## config.mk

```make
export PLATFORM = ihp-sg13g2
export DESIGN_NAME = debug_unit
export DESIGN_NICKNAME = d
export VERILOG_FILES = /design/src/rtl/debug_unit.sv
export SDC_FILE = /design/constraint.sdc
export NUM_CORES = 1
export LEC_CHECK = 0
export ABC_AREA = 1
export ABC_CLOCK_PERIOD_IN_PS = 4750
export BUFFER_PORTS_ARGS = -buffer_cell sg13g2_buf_2
export CAP_MARGIN = 5
export CORE_MARGIN = 24
export CORE_UTILIZATION = 48
export DETAILED_ROUTE_END_ITERATION = 16
export GPL_TIMING_DRIVEN = 0
export PLACE_DENSITY = 0.8
export SYNTH_ARGS = -nofsm -noshare
export SYNTH_HDL_FRONTEND = slang
export SYNTH_SLANG_ARGS = --single-unit
```

## constraint.sdc

```tcl
create_clock -name i_clk -period 4.75 [get_ports i_clk]
set_input_delay 0.475 -clock i_clk [delete_from_list [all_inputs] [get_ports i_clk]]
set_output_delay 0.475 -clock i_clk [all_outputs]
set_load 0.02 [all_outputs]
```

## src/rtl/debug_unit.sv

```systemverilog
// debug_unit
//   Command processor sitting between the host UART byte interface and the
//   mips core. It decodes single-byte host commands, loads programs into
//   instruction memory, controls run mode (continuous / step / halted) and
//   streams pipeline latches and the register file back to the host. Every
//   completed command is acknowledged with the byte 'R' (0x52).
//
// Ports
//   i_clk, i_rst        clock, asynchronous active-high reset
//   i_rx_data/valid     received host byte, valid for one cycle
//   o_tx_data/start     byte to transmit, one-cycle start pulse
//   i_tx_done           transmitter finished the current byte
//   o_imem_we/addr/data instruction memory write port
//   o_cpu_rst           holds the core in reset during a program load
//   o_stall             1 = pipeline frozen
//   o_reg_addr          register file read address
//   i_reg_data          register file read data (combinational)
//   i_if_id .. i_mem_wb pipeline latch contents for dumping
module debug_unit #(
  parameter int SIZE            = 32,
  parameter int IF_ID_SIZE      = 64,
  parameter int ID_EX_SIZE      = 129,
  parameter int EX_MEM_SIZE     = 78,
  parameter int MEM_WB_SIZE     = 72,
  parameter int NUM_REGISTERS   = 32,
  parameter int MAX_INSTRUCTION = 64,
  parameter int ADDR_WIDTH      = $clog2(MAX_INSTRUCTION)
) (
  input  logic                   i_clk,
  input  logic                   i_rst,
  input  logic [7:0]             i_rx_data,
  input  logic                   i_rx_valid,
  output logic [7:0]             o_tx_data,
  output logic                   o_tx_start,
  input  logic                   i_tx_done,
  output logic                   o_imem_we,
  output logic [ADDR_WIDTH-1:0]  o_imem_addr,
  output logic [SIZE-1:0]        o_imem_data,
  output logic                   o_cpu_rst,
  output logic                   o_stall,
  output logic [4:0]             o_reg_addr,
  input  logic [SIZE-1:0]        i_reg_data,
  input  logic [IF_ID_SIZE-1:0]  i_if_id,
  input  logic [ID_EX_SIZE-1:0]  i_id_ex,
  input  logic [EX_MEM_SIZE-1:0] i_ex_mem,
  input  logic [MEM_WB_SIZE-1:0] i_mem_wb
);

  localparam logic [7:0] CMD_CONT  = 8'h08;
  localparam logic [7:0] CMD_STEPM = 8'h11;
  localparam logic [7:0] CMD_RUN   = 8'h0D;
  localparam logic [7:0] CMD_HALT  = 8'h0B;
  localparam logic [7:0] CMD_STEP  = 8'h0A;
  localparam logic [7:0] CMD_LOAD  = 8'h07;
  localparam logic [7:0] CMD_REGS  = 8'h01;
  localparam logic [7:0] CMD_IF_ID = 8'h02;
  localparam logic [7:0] CMD_ID_EX = 8'h03;
  localparam logic [7:0] CMD_EX_MEM = 8'h04;
  localparam logic [7:0] CMD_MEM_WB = 8'h05;
  localparam logic [7:0] ACK_BYTE  = 8'h52;

  localparam int IF_ID_BYTES  = (IF_ID_SIZE + 7) / 8;
  localparam int ID_EX_BYTES  = (ID_EX_SIZE + 7) / 8;
  localparam int EX_MEM_BYTES = (EX_MEM_SIZE + 7) / 8;
  localparam int MEM_WB_BYTES = (MEM_WB_SIZE + 7) / 8;
  localparam int MAX_A        = (IF_ID_BYTES > ID_EX_BYTES) ? IF_ID_BYTES : ID_EX_BYTES;
  localparam int MAX_B        = (EX_MEM_BYTES > MEM_WB_BYTES) ? EX_MEM_BYTES : MEM_WB_BYTES;
  localparam int SNAP_BYTES   = (MAX_A > MAX_B) ? MAX_A : MAX_B;
  localparam int SNAP_BITS    = SNAP_BYTES * 8;
  localparam int REG_BYTES    = NUM_REGISTERS * 4;
  localparam int MAX_DUMP     = (REG_BYTES > SNAP_BYTES) ? REG_BYTES : SNAP_BYTES;
  localparam int LEFT_W       = $clog2(MAX_DUMP + 1);
  localparam int CNT_W        = $clog2(MAX_INSTRUCTION + 1);

  typedef enum logic [2:0] {
    IDLE, LD_CNT, LD_WORD, LD_HALT, DUMP_BYTE, DUMP_WAIT, ACK, ACK_WAIT
  } state_t;

  state_t state_q, state_d;

  logic                 step_mode;
  logic                 run;
  logic                 step_pulse;
  logic                 dump_regs;
  logic [1:0]           reg_byte;
  logic [SNAP_BITS-1:0] snap;
  logic [LEFT_W-1:0]    dump_left;
  logic [SIZE-1:0]      shift_q;
  logic [1:0]           byte_cnt;
  logic [CNT_W-1:0]     word_idx;
  logic [CNT_W-1:0]     word_cnt;

  logic [CNT_W-1:0]     cnt_clamped;
  logic                 last_word;
  logic                 halt_fits;
  logic [7:0]           reg_byte_val;

  // The pipeline only advances when running in continuous mode, or for the
  // single cycle granted by a step command.
  assign o_stall = ~(run & ~step_mode) & ~step_pulse;

  assign cnt_clamped  = (int'(i_rx_data) > MAX_INSTRUCTION) ? CNT_W'(MAX_INSTRUCTION)
                                                            : CNT_W'(i_rx_data);
  assign last_word    = (word_idx + CNT_W'(1)) == word_cnt;
  // A full memory leaves no address for the zero halt marker, so it is skipped.
  assign halt_fits    = word_cnt < CNT_W'(MAX_INSTRUCTION);
  assign reg_byte_val = i_reg_data[{reg_byte, 3'b000} +: 8];

  // State register.
  always_ff @(posedge i_clk or posedge i_rst) begin
    if (i_rst) state_q <= IDLE;
    else       state_q <= state_d;
  end

  // Next-state logic; unknown command bytes leave the FSM in IDLE.
  always_comb begin
    state_d = state_q;
    case (state_q)
      IDLE: begin
        if (i_rx_valid) begin
          case (i_rx_data)
            CMD_CONT, CMD_STEPM, CMD_RUN, CMD_HALT, CMD_STEP: state_d = ACK;
            CMD_LOAD: state_d = LD_CNT;
            CMD_REGS, CMD_IF_ID, CMD_ID_EX, CMD_EX_MEM, CMD_MEM_WB: state_d = DUMP_BYTE;
            default: state_d = IDLE;
          endcase
        end
      end
      LD_CNT: if (i_rx_valid) state_d = (i_rx_data == 8'd0) ? ACK : LD_WORD;
      LD_WORD: begin
        if (i_rx_valid && byte_cnt == 2'd3 && last_word)
          state_d = halt_fits ? LD_HALT : ACK;
      end
      LD_HALT:   state_d = ACK;
      DUMP_BYTE: state_d = DUMP_WAIT;
      DUMP_WAIT: if (i_tx_done) state_d = (dump_left == LEFT_W'(1)) ? ACK : DUMP_BYTE;
      ACK:       state_d = ACK_WAIT;
      ACK_WAIT:  if (i_tx_done) state_d = IDLE;
      default:   state_d = IDLE;
    endcase
  end

  // Datapath: run control, program loading, dump sequencing and TX bytes.
  // Latch dumps shift a zero-extended snapshot right one byte per transmitted
  // byte, so the unused high bits of the last byte naturally go out as zero.
  always_ff @(posedge i_clk or posedge i_rst) begin
    if (i_rst) begin
      step_mode   <= 1'b0;
      run         <= 1'b0;
      step_pulse  <= 1'b0;
      dump_regs   <= 1'b0;
      reg_byte    <= '0;
      snap        <= '0;
      dump_left   <= '0;
      shift_q     <= '0;
      byte_cnt    <= '0;
      word_idx    <= '0;
      word_cnt    <= '0;
      o_tx_data   <= '0;
      o_tx_start  <= 1'b0;
      o_imem_we   <= 1'b0;
      o_imem_addr <= '0;
      o_imem_data <= '0;
      o_cpu_rst   <= 1'b0;
      o_reg_addr  <= '0;
    end else begin
      o_tx_start <= 1'b0;
      o_imem_we  <= 1'b0;
      step_pulse <= 1'b0;
      case (state_q)
        IDLE: begin
          if (i_rx_valid) begin
            case (i_rx_data)
              CMD_CONT:  step_mode <= 1'b0;
              CMD_STEPM: begin
                step_mode <= 1'b1;
                run       <= 1'b0;
              end
              CMD_RUN:   run <= 1'b1;
              CMD_HALT:  run <= 1'b0;
              CMD_STEP:  step_pulse <= step_mode & run;
              CMD_LOAD: begin
                o_cpu_rst <= 1'b1;
                run       <= 1'b0;
              end
              CMD_REGS: begin
                dump_regs  <= 1'b1;
                o_reg_addr <= '0;
                reg_byte   <= '0;
                dump_left  <= LEFT_W'(REG_BYTES);
              end
              CMD_IF_ID: begin
                dump_regs <= 1'b0;
                snap      <= SNAP_BITS'(i_if_id);
                dump_left <= LEFT_W'(IF_ID_BYTES);
              end
              CMD_ID_EX: begin
                dump_regs <= 1'b0;
                snap      <= SNAP_BITS'(i_id_ex);
                dump_left <= LEFT_W'(ID_EX_BYTES);
              end
              CMD_EX_MEM: begin
                dump_regs <= 1'b0;
                snap      <= SNAP_BITS'(i_ex_mem);
                dump_left <= LEFT_W'(EX_MEM_BYTES);
              end
              CMD_MEM_WB: begin
                dump_regs <= 1'b0;
                snap      <= SNAP_BITS'(i_mem_wb);
                dump_left <= LEFT_W'(MEM_WB_BYTES);
              end
              default: ;
            endcase
          end
        end
        LD_CNT: begin
          if (i_rx_valid) begin
            word_cnt <= cnt_clamped;
            word_idx <= '0;
            byte_cnt <= '0;
          end
        end
        LD_WORD: begin
          if (i_rx_valid) begin
            shift_q  <= {i_rx_data, shift_q[SIZE-1:8]};
            byte_cnt <= byte_cnt + 2'd1;
            if (byte_cnt == 2'd3) begin
              o_imem_we   <= 1'b1;
              o_imem_addr <= ADDR_WIDTH'(word_idx);
              o_imem_data <= {i_rx_data, shift_q[SIZE-1:8]};
              word_idx    <= word_idx + CNT_W'(1);
            end
          end
        end
        LD_HALT: begin
          o_imem_we   <= 1'b1;
          o_imem_addr <= ADDR_WIDTH'(word_cnt);
          o_imem_data <= '0;
        end
        DUMP_BYTE: begin
          o_tx_start <= 1'b1;
          o_tx_data  <= dump_regs ? reg_byte_val : snap[7:0];
        end
        DUMP_WAIT: begin
          if (i_tx_done) begin
            dump_left <= dump_left - LEFT_W'(1);
            if (dump_regs) begin
              reg_byte <= reg_byte + 2'd1;
              if (reg_byte == 2'd3) o_reg_addr <= o_reg_addr + 5'd1;
            end else begin
              snap <= snap >> 8;
            end
          end
        end
        ACK: begin
          o_tx_start <= 1'b1;
          o_tx_data  <= ACK_BYTE;
          o_cpu_rst  <= 1'b0;
        end
        default: ;
      endcase
    end
  end

endmodule

```

==> results of run 1 <==
==> cells in the mapped netlist, drive strengths merged <==
| master | instances | area [um^2] |
|---|---|---|
| a21o | 3 | 38.1 |
| a21oi | 105 | 958 |
| a221oi | 13 | 189 |
| a22oi | 118 | 1280 |
| buf | 112 | 1030 |
| dfrbpq | 240 | 11800 |
| inv | 191 | 1050 |
| mux2 | 17 | 308 |
| nand2 | 296 | 2160 |
| nand2b | 26 | 236 |
| nand3 | 193 | 1750 |
| nand3b | 2 | 25.4 |
| nand4 | 9 | 98.0 |
| nor2 | 53 | 388 |
| nor2b | 5 | 45.4 |
| nor3 | 12 | 123 |
| nor4 | 7 | 76.2 |
| o21ai | 210 | 1910 |
| or2 | 1 | 9.07 |
| xnor2 | 8 | 116 |
==> logic make-up after synthesis <==
logic type             Yosys count  share of synthesized area (%)
AO/OA/AOI/OAI                  449                           18.6
XOR/XNOR                         8                          0.493
buffers and inverters          303                           8.83
flip-flops                     240                           49.9
multiplexers                    17                           1.31
AND/OR/NAND/NOR                604                           20.9
==> worst paths after layout <==
check / end / slack (ns) / cells after the start
setup reg to reg: snap[1] / 2.18 / 18
setup / recovery: snap[1] / 2.18 / 18
max in group asynchronous: snap[38] / 3.12 / 7
hold / removal: o_cpu_rst / 0.28 / 2
min in group asynchronous: snap[89] / 0.66 / 3
hold reg to reg: o_cpu_rst / 0.28 / 2
==> area by class of cell <==
cell class	instances	area share, %
multi-input combinational	1078	32.1
clock buffer	41	5.49
buffer	112	3.40
sequential	240	38.8
timing repair buffer	589	16.8
inverter	191	3.47
==> per-stage QoR <==
step           setup slack (ns)  cells
2_1_floorplan           0.00904   1621
5_1_grt                    2.00   2251
3_3_place_gp              -1.48   2061
4_1_cts                    2.23   2249
6_report                   2.18   2251
3_5_place_dp               2.04   2208
==> flip-flops by register name, summed over array words and instances, names as in the netlist, 5 cells and up <==
signal	flops
o_imem_data	32
word_idx	7
o_reg_addr	5
o_imem_addr	6
snap	129
shift_q	24
dump_left	8
word_cnt	7
o_tx_data	8
==> per-layer routing <==
| metal | track usage, % | vias up | part of all wire (%) |
|---|---|---|---|
| Metal2 | 33.9 | 6825 | 49 |
| Metal5 | 0.142 | - | 0.40 |
| Metal1 | - | 6955 | - |
| Metal4 | 0.378 | 15 | 6.8 |
| Metal3 | 21.2 | 728 | 44 |
==> critical path, cell delays in order, from the launching register on <==
cell and delay (ns):
sg13g2_dfrbpq_1 0.18, sg13g2_buf_8 0.07, sg13g2_buf_1 0.16, sg13g2_inv_1 0.10
sg13g2_nand2_1 0.06, sg13g2_buf_2 0.09, sg13g2_buf_1 0.22, sg13g2_o21ai_1 0.13
sg13g2_a21oi_1 0.19, sg13g2_inv_1 0.06, sg13g2_a21oi_1 0.09, sg13g2_nand2_2 0.09
sg13g2_inv_2 0.07, sg13g2_buf_8 0.09, sg13g2_buf_1 0.26, sg13g2_buf_8 0.15
sg13g2_buf_1 0.18, sg13g2_nand3_1 0.16, sg13g2_o21ai_1 0.06
==> report_power, final <==
part	switching, mW	total (mW)	internal [mW]
Clock	0.599	1.72	1.12
Combinational	1.45	2.33	0.881
Sequential	0.197	3.89	3.69
Total	2.25	7.93	5.69
==> cell usage in the layout (no fill, tap or decap), types with 9 or more instances in the layout <==
cell	count
sg13g2_nand2b_1	26
sg13g2_nand2_1	293
sg13g2_buf_1	212
sg13g2_mux2_1	17
sg13g2_nor2_1	52
sg13g2_nand3_1	193
sg13g2_a221oi_1	13
sg13g2_buf_8	17
sg13g2_buf_2	479
sg13g2_nor3_1	10
sg13g2_inv_1	185
sg13g2_a21oi_1	104
sg13g2_a22oi_1	118
sg13g2_o21ai_1	210
sg13g2_nand4_1	9
sg13g2_buf_16	32
sg13g2_dfrbpq_1	240
==> summary.md, run 1 <==
| Metric | Value |
|---|---|
| Outcome | finished clean |
| Initial cell density of the core | 49.4% |
| Routed length on Metal4 | 5270 um |
| Metal2 layer wirelength in the final routing | 38100 um |
| Horiz. Die Dim | 269 um |
| TritonCTS Buffers | 39 |
| Average via count per standard cell | 6.45 |
| Overall Power | 7.93 mW |
| Vias in the first global route | 14.3k |
| Flops & latches, synth | 240 |
| Final hold vios | 0 |
| Initial antenna violation count | 0 |
| LEAKAGE | 1270 nW |
| N_taps | 0 |
| Share of the clock period used by the worst path | 54.1% |
| Total routed wirelength | 77500 um |
| Area Growth Syn to Fin | 28.6% |
| Post-route design area | 30300 um^2 |
| Floorplan row count | 57 |
| Post-DP HPWL | 64800 um |
| Maximum clock insertion buffer count | 3 |
| Class of the tightest hold or removal check | reg -> reg |
| Worst-path fanout max | 8 |
| Setup violations, final | 0 |
| Setup skew after layout | 0.00847 ns |
| Crit path kind | reg -> reg |
| Total DRC errors in the routed layout | 0 |
| Placement-stage cell area | 28600 um^2 |
| Launch point of the critical path | state_q[1] |
| Cell variety after synth | 28 |
| Pwr dens | 262 nW/um^2 |
| Startpoint type of the worst setup path | register |
| Number of optimization iterations in the first detailed-route pass | 5 |
| Pin count of the biggest net entering global routing | 11 |
| Fraction of the yosys area taken by sequential cells | 49.9% |
| Tmin final | 2.57 ns |
| Post-cts repair resize count | 0 |
| Setup tns final | 0 ns |
| Post-CTS Hold Fix Bufs | 0 |
| All-Layer GR Usage | 13.6% |
| Number of nets still failing antenna checks after routing | 0 |
| Startpoint of the worst-slack reg-to-reg timing path | state_q[1] |
| DRC violation total after the first TritonRoute iteration | 1088 |
| Clock sink count | 240 |
| Chip Height | 269 um |
| Final antenna diode count | 0 |
| Pins Over Slew Limit | 0 |
| Required time at the worst-slack endpoint | 4.90 ns |
| Core box area | 47700 um^2 |
| Worst supply voltage drop on vdd | 4.15 mV |
| Wire length of the first global-routing pass | 111000 um |
| Fillers | 2508 |
| Worst-Skew Late Latency | 0.29 ns |
| Post-layout net count | 2638 |
| Slew at the pin closest to its max-slew limit | 0.410 ns |
| Headroom to the max-slew limit | 83.6% |
| Hold path start | o_cpu_rst |
| Proportion of layout cells with a drive suffix above 1 | 24.1% |
| Number of max-fanout violations in the final report | 0 |
| RSZ-0062 raised after global routing | false |
| Final RePlAce weighted congestion | 0.617 |
| Via count | 14.5k |
| Routed wirelength normalized by instance count | 34.4 um |
| Clock input transition at the sequential cells of the worst setup and hold paths | 0.03 ns |
| Area of the die | 72600 um^2 |
| Synthesis Warnings | 1 |
| Number of top-level design ports | 442 |
| Max capacitance violation total | 0 |
| Clock tree from TritonCTS | done |
| Arrival time of data at the critical path endpoint | 2.72 ns |
| Cell area after technology mapping | 23500 um^2 |
| CP endpoint kind | register |
| Post-CTS setup-driven buffer insertion count | 0 |
| Instance count of the mapped netlist | 1621 |
| Mapped Nets | 2008 |
| WL Metal3 | 33900 um |
| Achievable Freq | 389 MHz |
| Number of H-tree levels | 3 |
| Root Buffer | sg13g2_buf_8 |
| Footprint of the multi-input gates | 9710 um^2 |
| Port Buf Inserts | 440 |
| Mean cell area of the mapped netlist | 14.5 um^2 |
| Core Util, Final | 63.5% |
| Residual overflow from global routing | 0 |
| Worst hold slack | 0.280 ns |
| Footprint of the flip-flops and latches | 11800 um^2 |
Power figures use the tool's default switching activity.
==> run 2: changes to the inputs <==
==> config.mk (replaced) <==
export PLATFORM = ihp-sg13g2
export DESIGN_NAME = debug_unit
export DESIGN_NICKNAME = d
export VERILOG_FILES = /design/src/rtl/debug_unit.sv
export SDC_FILE = /design/constraint.sdc
export NUM_CORES = 1
export LEC_CHECK = 0
export ABC_AREA = 0
export ABC_CLOCK_PERIOD_IN_PS = 2600
export BUFFER_PORTS_ARGS = -buffer_cell sg13g2_buf_2
export CAP_MARGIN = 5
export CORE_MARGIN = 24
export CORE_UTILIZATION = 53
export DETAILED_ROUTE_END_ITERATION = 16
export GPL_TIMING_DRIVEN = 0
export PLACE_DENSITY = 0.83
export SYNTH_ARGS = -nofsm -noshare
export SYNTH_HDL_FRONTEND = slang
export SYNTH_SLANG_ARGS = --single-unit
==> constraint.sdc (replaced) <==
create_clock -name i_clk -period 2.6 [get_ports i_clk]
set_input_delay 0.26 -clock i_clk [delete_from_list [all_inputs] [get_ports i_clk]]
set_output_delay 0.26 -clock i_clk [all_outputs]
set_load 0.02 [all_outputs]
==> summary.md, run 2 <==
| Metric | Value |
|---|---|
| Critical path endpoint | snap[3] (was snap[1]) |
| Share of the clock period used by the worst path | 82.7% |
| Largest register FFs | 129 (unchanged) |
| Tmin final | 2.15 ns |
| Metal3 global-route usage | 21.6% (was 21.2%) |
| Instance count of the mapped netlist | 1519 (was 1621) |
| Worst-Skew Late Latency | 0.30 ns (was 0.29 ns) |
| Largest register by flop count | snap (unchanged) |
| Commonest register cell after synthesis | sg13g2_dfrbpq_1 (unchanged) |
| Total DRC errors in the routed layout | 0 (unchanged) |
| RSZ-0062 raised after global routing | false (unchanged) |
| Post-CTS setup-driven buffer insertion count | 0 (unchanged) |
| Most frequent standard cell in the layout excluding fill and tap cells | sg13g2_buf_2 (unchanged) |
| Proportion of layout cells with a drive suffix above 1 | 26.1% (was 24.1%) |
| Wire length of the first global-routing pass | 108000 um (was 111000 um) |
| Core box area | 45400 um^2 (was 47700 um^2) |
| End of the worst register-to-register path | snap[71] (was snap[1]) |
| Area Growth Syn to Fin | 27.9% (was 28.6%) |
| Number of max-fanout violations in the final report | 0 (unchanged) |
| Mapped Nets | 1906 (was 2008) |
| Post-DP HPWL | 62900 um (was 64800 um) |
| Setup slack at placement | 0.127 ns (was 2.04 ns) |
| Initial cell density of the core | 53.9% (was 49.4%) |
| Number of top-level design ports | 442 (unchanged) |
| Top cells by area in the synthesized netlist | sg13g2_dfrbpq_1, sg13g2_o21ai_1, sg13g2_nand2_1 (was sg13g2_dfrbpq_1, sg13g2_nand2_1, sg13g2_o21ai_1) |
| Vias in the first global route | 14.3k (about the same) |
| Setup violations, final | 0 (unchanged) |
| Clock tree from TritonCTS | done (unchanged) |
| Final RePlAce weighted congestion | 0.644 (was 0.617) |
| DP Cell Count | 2120 (was 2208) |
| CP endpoint kind | register (unchanged) |
| Metal4 routing resource usage after global routing | 1.20% (was 0.378%) |
| Dominant cell type by area after synthesis | sg13g2_dfrbpq_1 (unchanged) |
| LEAKAGE | 1100 nW (was 1270 nW) |
| List of most frequent post-synthesis cells | sg13g2_nand2_1, sg13g2_o21ai_1, sg13g2_dfrbpq_1, sg13g2_a22oi_1, sg13g2_mux2_1 (was sg13g2_nand2_1, sg13g2_dfrbpq_1, sg13g2_o21ai_1, sg13g2_nand3_1, sg13g2_inv_1) |
| Average via count per standard cell | 6.64 (was 6.45) |
| Residual overflow from global routing | 0 (unchanged) |
| Headroom to the max-slew limit | 84.3% (was 83.6%) |
| Cell variety after synth | 37 (was 28) |
| Setup skew after layout | 0.00606 ns (was 0.00847 ns) |
| Largest registers in the final layout | snap x129, o_imem_data x32, shift_q x24 (unchanged) |
| Post-CTS Hold Fix Bufs | 0 (unchanged) |
| Number of stages on the worst hold path | 3 (was 2) |
| Yosys top cell area share | 48.1% (was 49.9%) |
| Via count | 14.4k (was 14.5k) |
| Post-layout net count | 2549 (was 2638) |
| Mean cell area of the mapped netlist | 16.1 um^2 (was 14.5 um^2) |
| Fraction of the yosys area taken by sequential cells | 48.1% (was 49.9%) |
| Total routed wirelength | 74900 um (was 77500 um) |
| Initial antenna violation count | 0 (unchanged) |
| Final antenna diode count | 0 (unchanged) |
| Area of the die | 69100 um^2 (was 72600 um^2) |
| Pins Over Slew Limit | 0 (unchanged) |
| Root Buffer | sg13g2_buf_8 (unchanged) |
| Chip Height | 263 um (was 269 um) |
| Worst supply voltage drop on vdd | 6.47 mV (was 4.15 mV) |
| All-Layer GR Usage | 13.8% (was 13.6%) |
| Crit path kind | in -> reg (was reg -> reg) |
| Layer with the highest usage after global routing | Metal2 (unchanged) |
| Max capacitance violation total | 0 (unchanged) |
| Flops & latches, synth | 240 (unchanged) |
| Arrival time of data at the critical path endpoint | 2.33 ns (was 2.72 ns) |
| Post-cts repair resize count | 0 (unchanged) |
| Pwr dens | 320 nW/um^2 (was 262 nW/um^2) |
| Pin count of the biggest net entering global routing | 11 (unchanged) |
| Clock sink count | 240 (unchanged) |
| Required time at the worst-slack endpoint | 2.78 ns (was 4.90 ns) |
| Startpoint of the worst-slack reg-to-reg timing path | state_q[2] (was state_q[1]) |
| Class of the tightest hold or removal check | in -> reg (was reg -> reg) |
| Cell area after technology mapping | 24500 um^2 (was 23500 um^2) |
| Slew at the pin closest to its max-slew limit | 0.393 ns (was 0.410 ns) |
| Startpoint type of the worst setup path | input pin (was register) |
| Length in cells of the worst reg-to-reg path | 12 (was 18) |
| Final hold vios | 0 (unchanged) |
| Launch point of the critical path | i_rx_data[7] (was state_q[1]) |
| Number of cells in the finished layout apart from fillers | 2162 (was 2251) |
| Setup tns final | 0 ns (unchanged) |
| Number of optimization iterations in the first detailed-route pass | 8 (was 5) |
| Maximum clock insertion buffer count | 3 (unchanged) |
| Worst-path fanout max | 8 (unchanged) |
| Routed wirelength normalized by instance count | 34.6 um (was 34.4 um) |
| Achievable Freq | 465 MHz |
| Number of H-tree levels | 3 (unchanged) |
| Commonest cells after routing, fill and taps aside | sg13g2_buf_2, sg13g2_nand2_1, sg13g2_o21ai_1, sg13g2_dfrbpq_1, sg13g2_buf_1 (was sg13g2_buf_2, sg13g2_nand2_1, sg13g2_dfrbpq_1, sg13g2_buf_1, sg13g2_o21ai_1) |
| Outcome | finished clean (unchanged) |
| TritonCTS Buffers | 39 (unchanged) |
| N_taps | 0 (unchanged) |
| GRT Metal2 Usage | 33.6% (was 33.9%) |
| Library cell with the highest instance count after synthesis | sg13g2_nand2_1 (unchanged) |
| Synthesis Warnings | 1 (unchanged) |
| PnR worst setup slack | 0.449 ns (was 2.18 ns) |
| Worst-case register-to-register setup slack | 0.47 ns (was 2.18 ns) |
| Horiz. Die Dim | 263 um (was 269 um) |
| Clock input transition at the sequential cells of the worst setup and hold paths | 0.02 ns (was 0.03 ns) |
| Number of nets still failing antenna checks after routing | 0 (unchanged) |
| Worst hold slack | 0.133 ns (was 0.280 ns) |
| Floorplan row count | 56 (was 57) |
| Port Buf Inserts | 439 (was 440) |
| DRC violation total after the first TritonRoute iteration | 1029 (was 1088) |
==> run 2: cell types whose count changed after synthesis, sizes merged, moves of 15 or more <==
cell   before  now
buf       112  146
a21o        3   18
nand2     296  277
o21ai     210  267
inv       191   53
and3        0   67
mux2       17   77
nor2       53   27
nand3     193   35
a21oi     105   61
==> run 2: cell type report <==
class / count / area (um^2)
fill: 2172 / 14100
sequential: 240 / 11800
timing repair buffer: 602 / 5170
multi-input combinational: 1080 / 11100
buffer: 146 / 1370
inverter: 53 / 290
clock buffer: 41 / 1660
==> run 2: worst min path at each step <==
stage,startpoint,slack (ns),endpoint
3_3_place_gp,o_imem_data[26],0.27,o_imem_data[26]
2_1_floorplan,snap[0],0.26,snap[0]
3_5_place_dp,o_imem_data[26],0.27,o_imem_data[26]
5_1_grt,i_id_ex[125],0.10,snap[125]
6_report,i_id_ex[126],0.13,snap[126]
4_1_cts,i_id_ex[126],0.11,snap[126]
==> run 2: per-stage QoR <==
stage	util (%)	instance area, um^2	power, mW
after global placement	62.6	28500	6.86
after detailed placement	65.2	29600	6.92
after floorplan	-	24500	6.30
final	68.9	31300	10.0
after global routing	68.9	31300	10.3
after CTS	68.9	31300	10.0
==> run 2: layer usage <==
metal | wire length [um] | share of wire, %
Metal4 | 5050 | 6.7
Metal5 | 44 | 0.059
Metal2 | 36800 | 49
Metal3 | 32900 | 44
==> run 2: cells by family after synthesis <==
| logic type | Yosys count | synth area share (%) |
|---|---|---|
| AND/OR/NAND/NOR | 497 | 17.8 |
| AO/OA/AOI/OAI | 488 | 19.8 |
| flip-flops | 240 | 48.1 |
| buffers and inverters | 199 | 6.78 |
| multiplexers | 85 | 6.96 |
| XOR/XNOR | 10 | 0.593 |
==> run 2: worst max-delay path, stage by stage <==
cell and delay, ns:
sg13g2_buf_2 0.11, sg13g2_nor3_2 0.13, sg13g2_buf_8 0.10, sg13g2_buf_1 0.15, sg13g2_and4_1 0.20, sg13g2_buf_4 0.12
sg13g2_buf_1 0.23, sg13g2_nor2_1 0.10, sg13g2_buf_4 0.10, sg13g2_buf_1 0.16, sg13g2_buf_2 0.14, sg13g2_buf_1 0.20
sg13g2_nand2_1 0.08, sg13g2_and3_1 0.17, sg13g2_o21ai_1 0.08
==> run 2: power breakdown <==
| part | internal, mW | total (mW) | switching (mW) |
|---|---|---|---|
| combinational | 0.576 | 1.27 | 0.693 |
| sequential | 5.49 | 5.63 | 0.141 |
| clock | 2.04 | 3.12 | 1.08 |
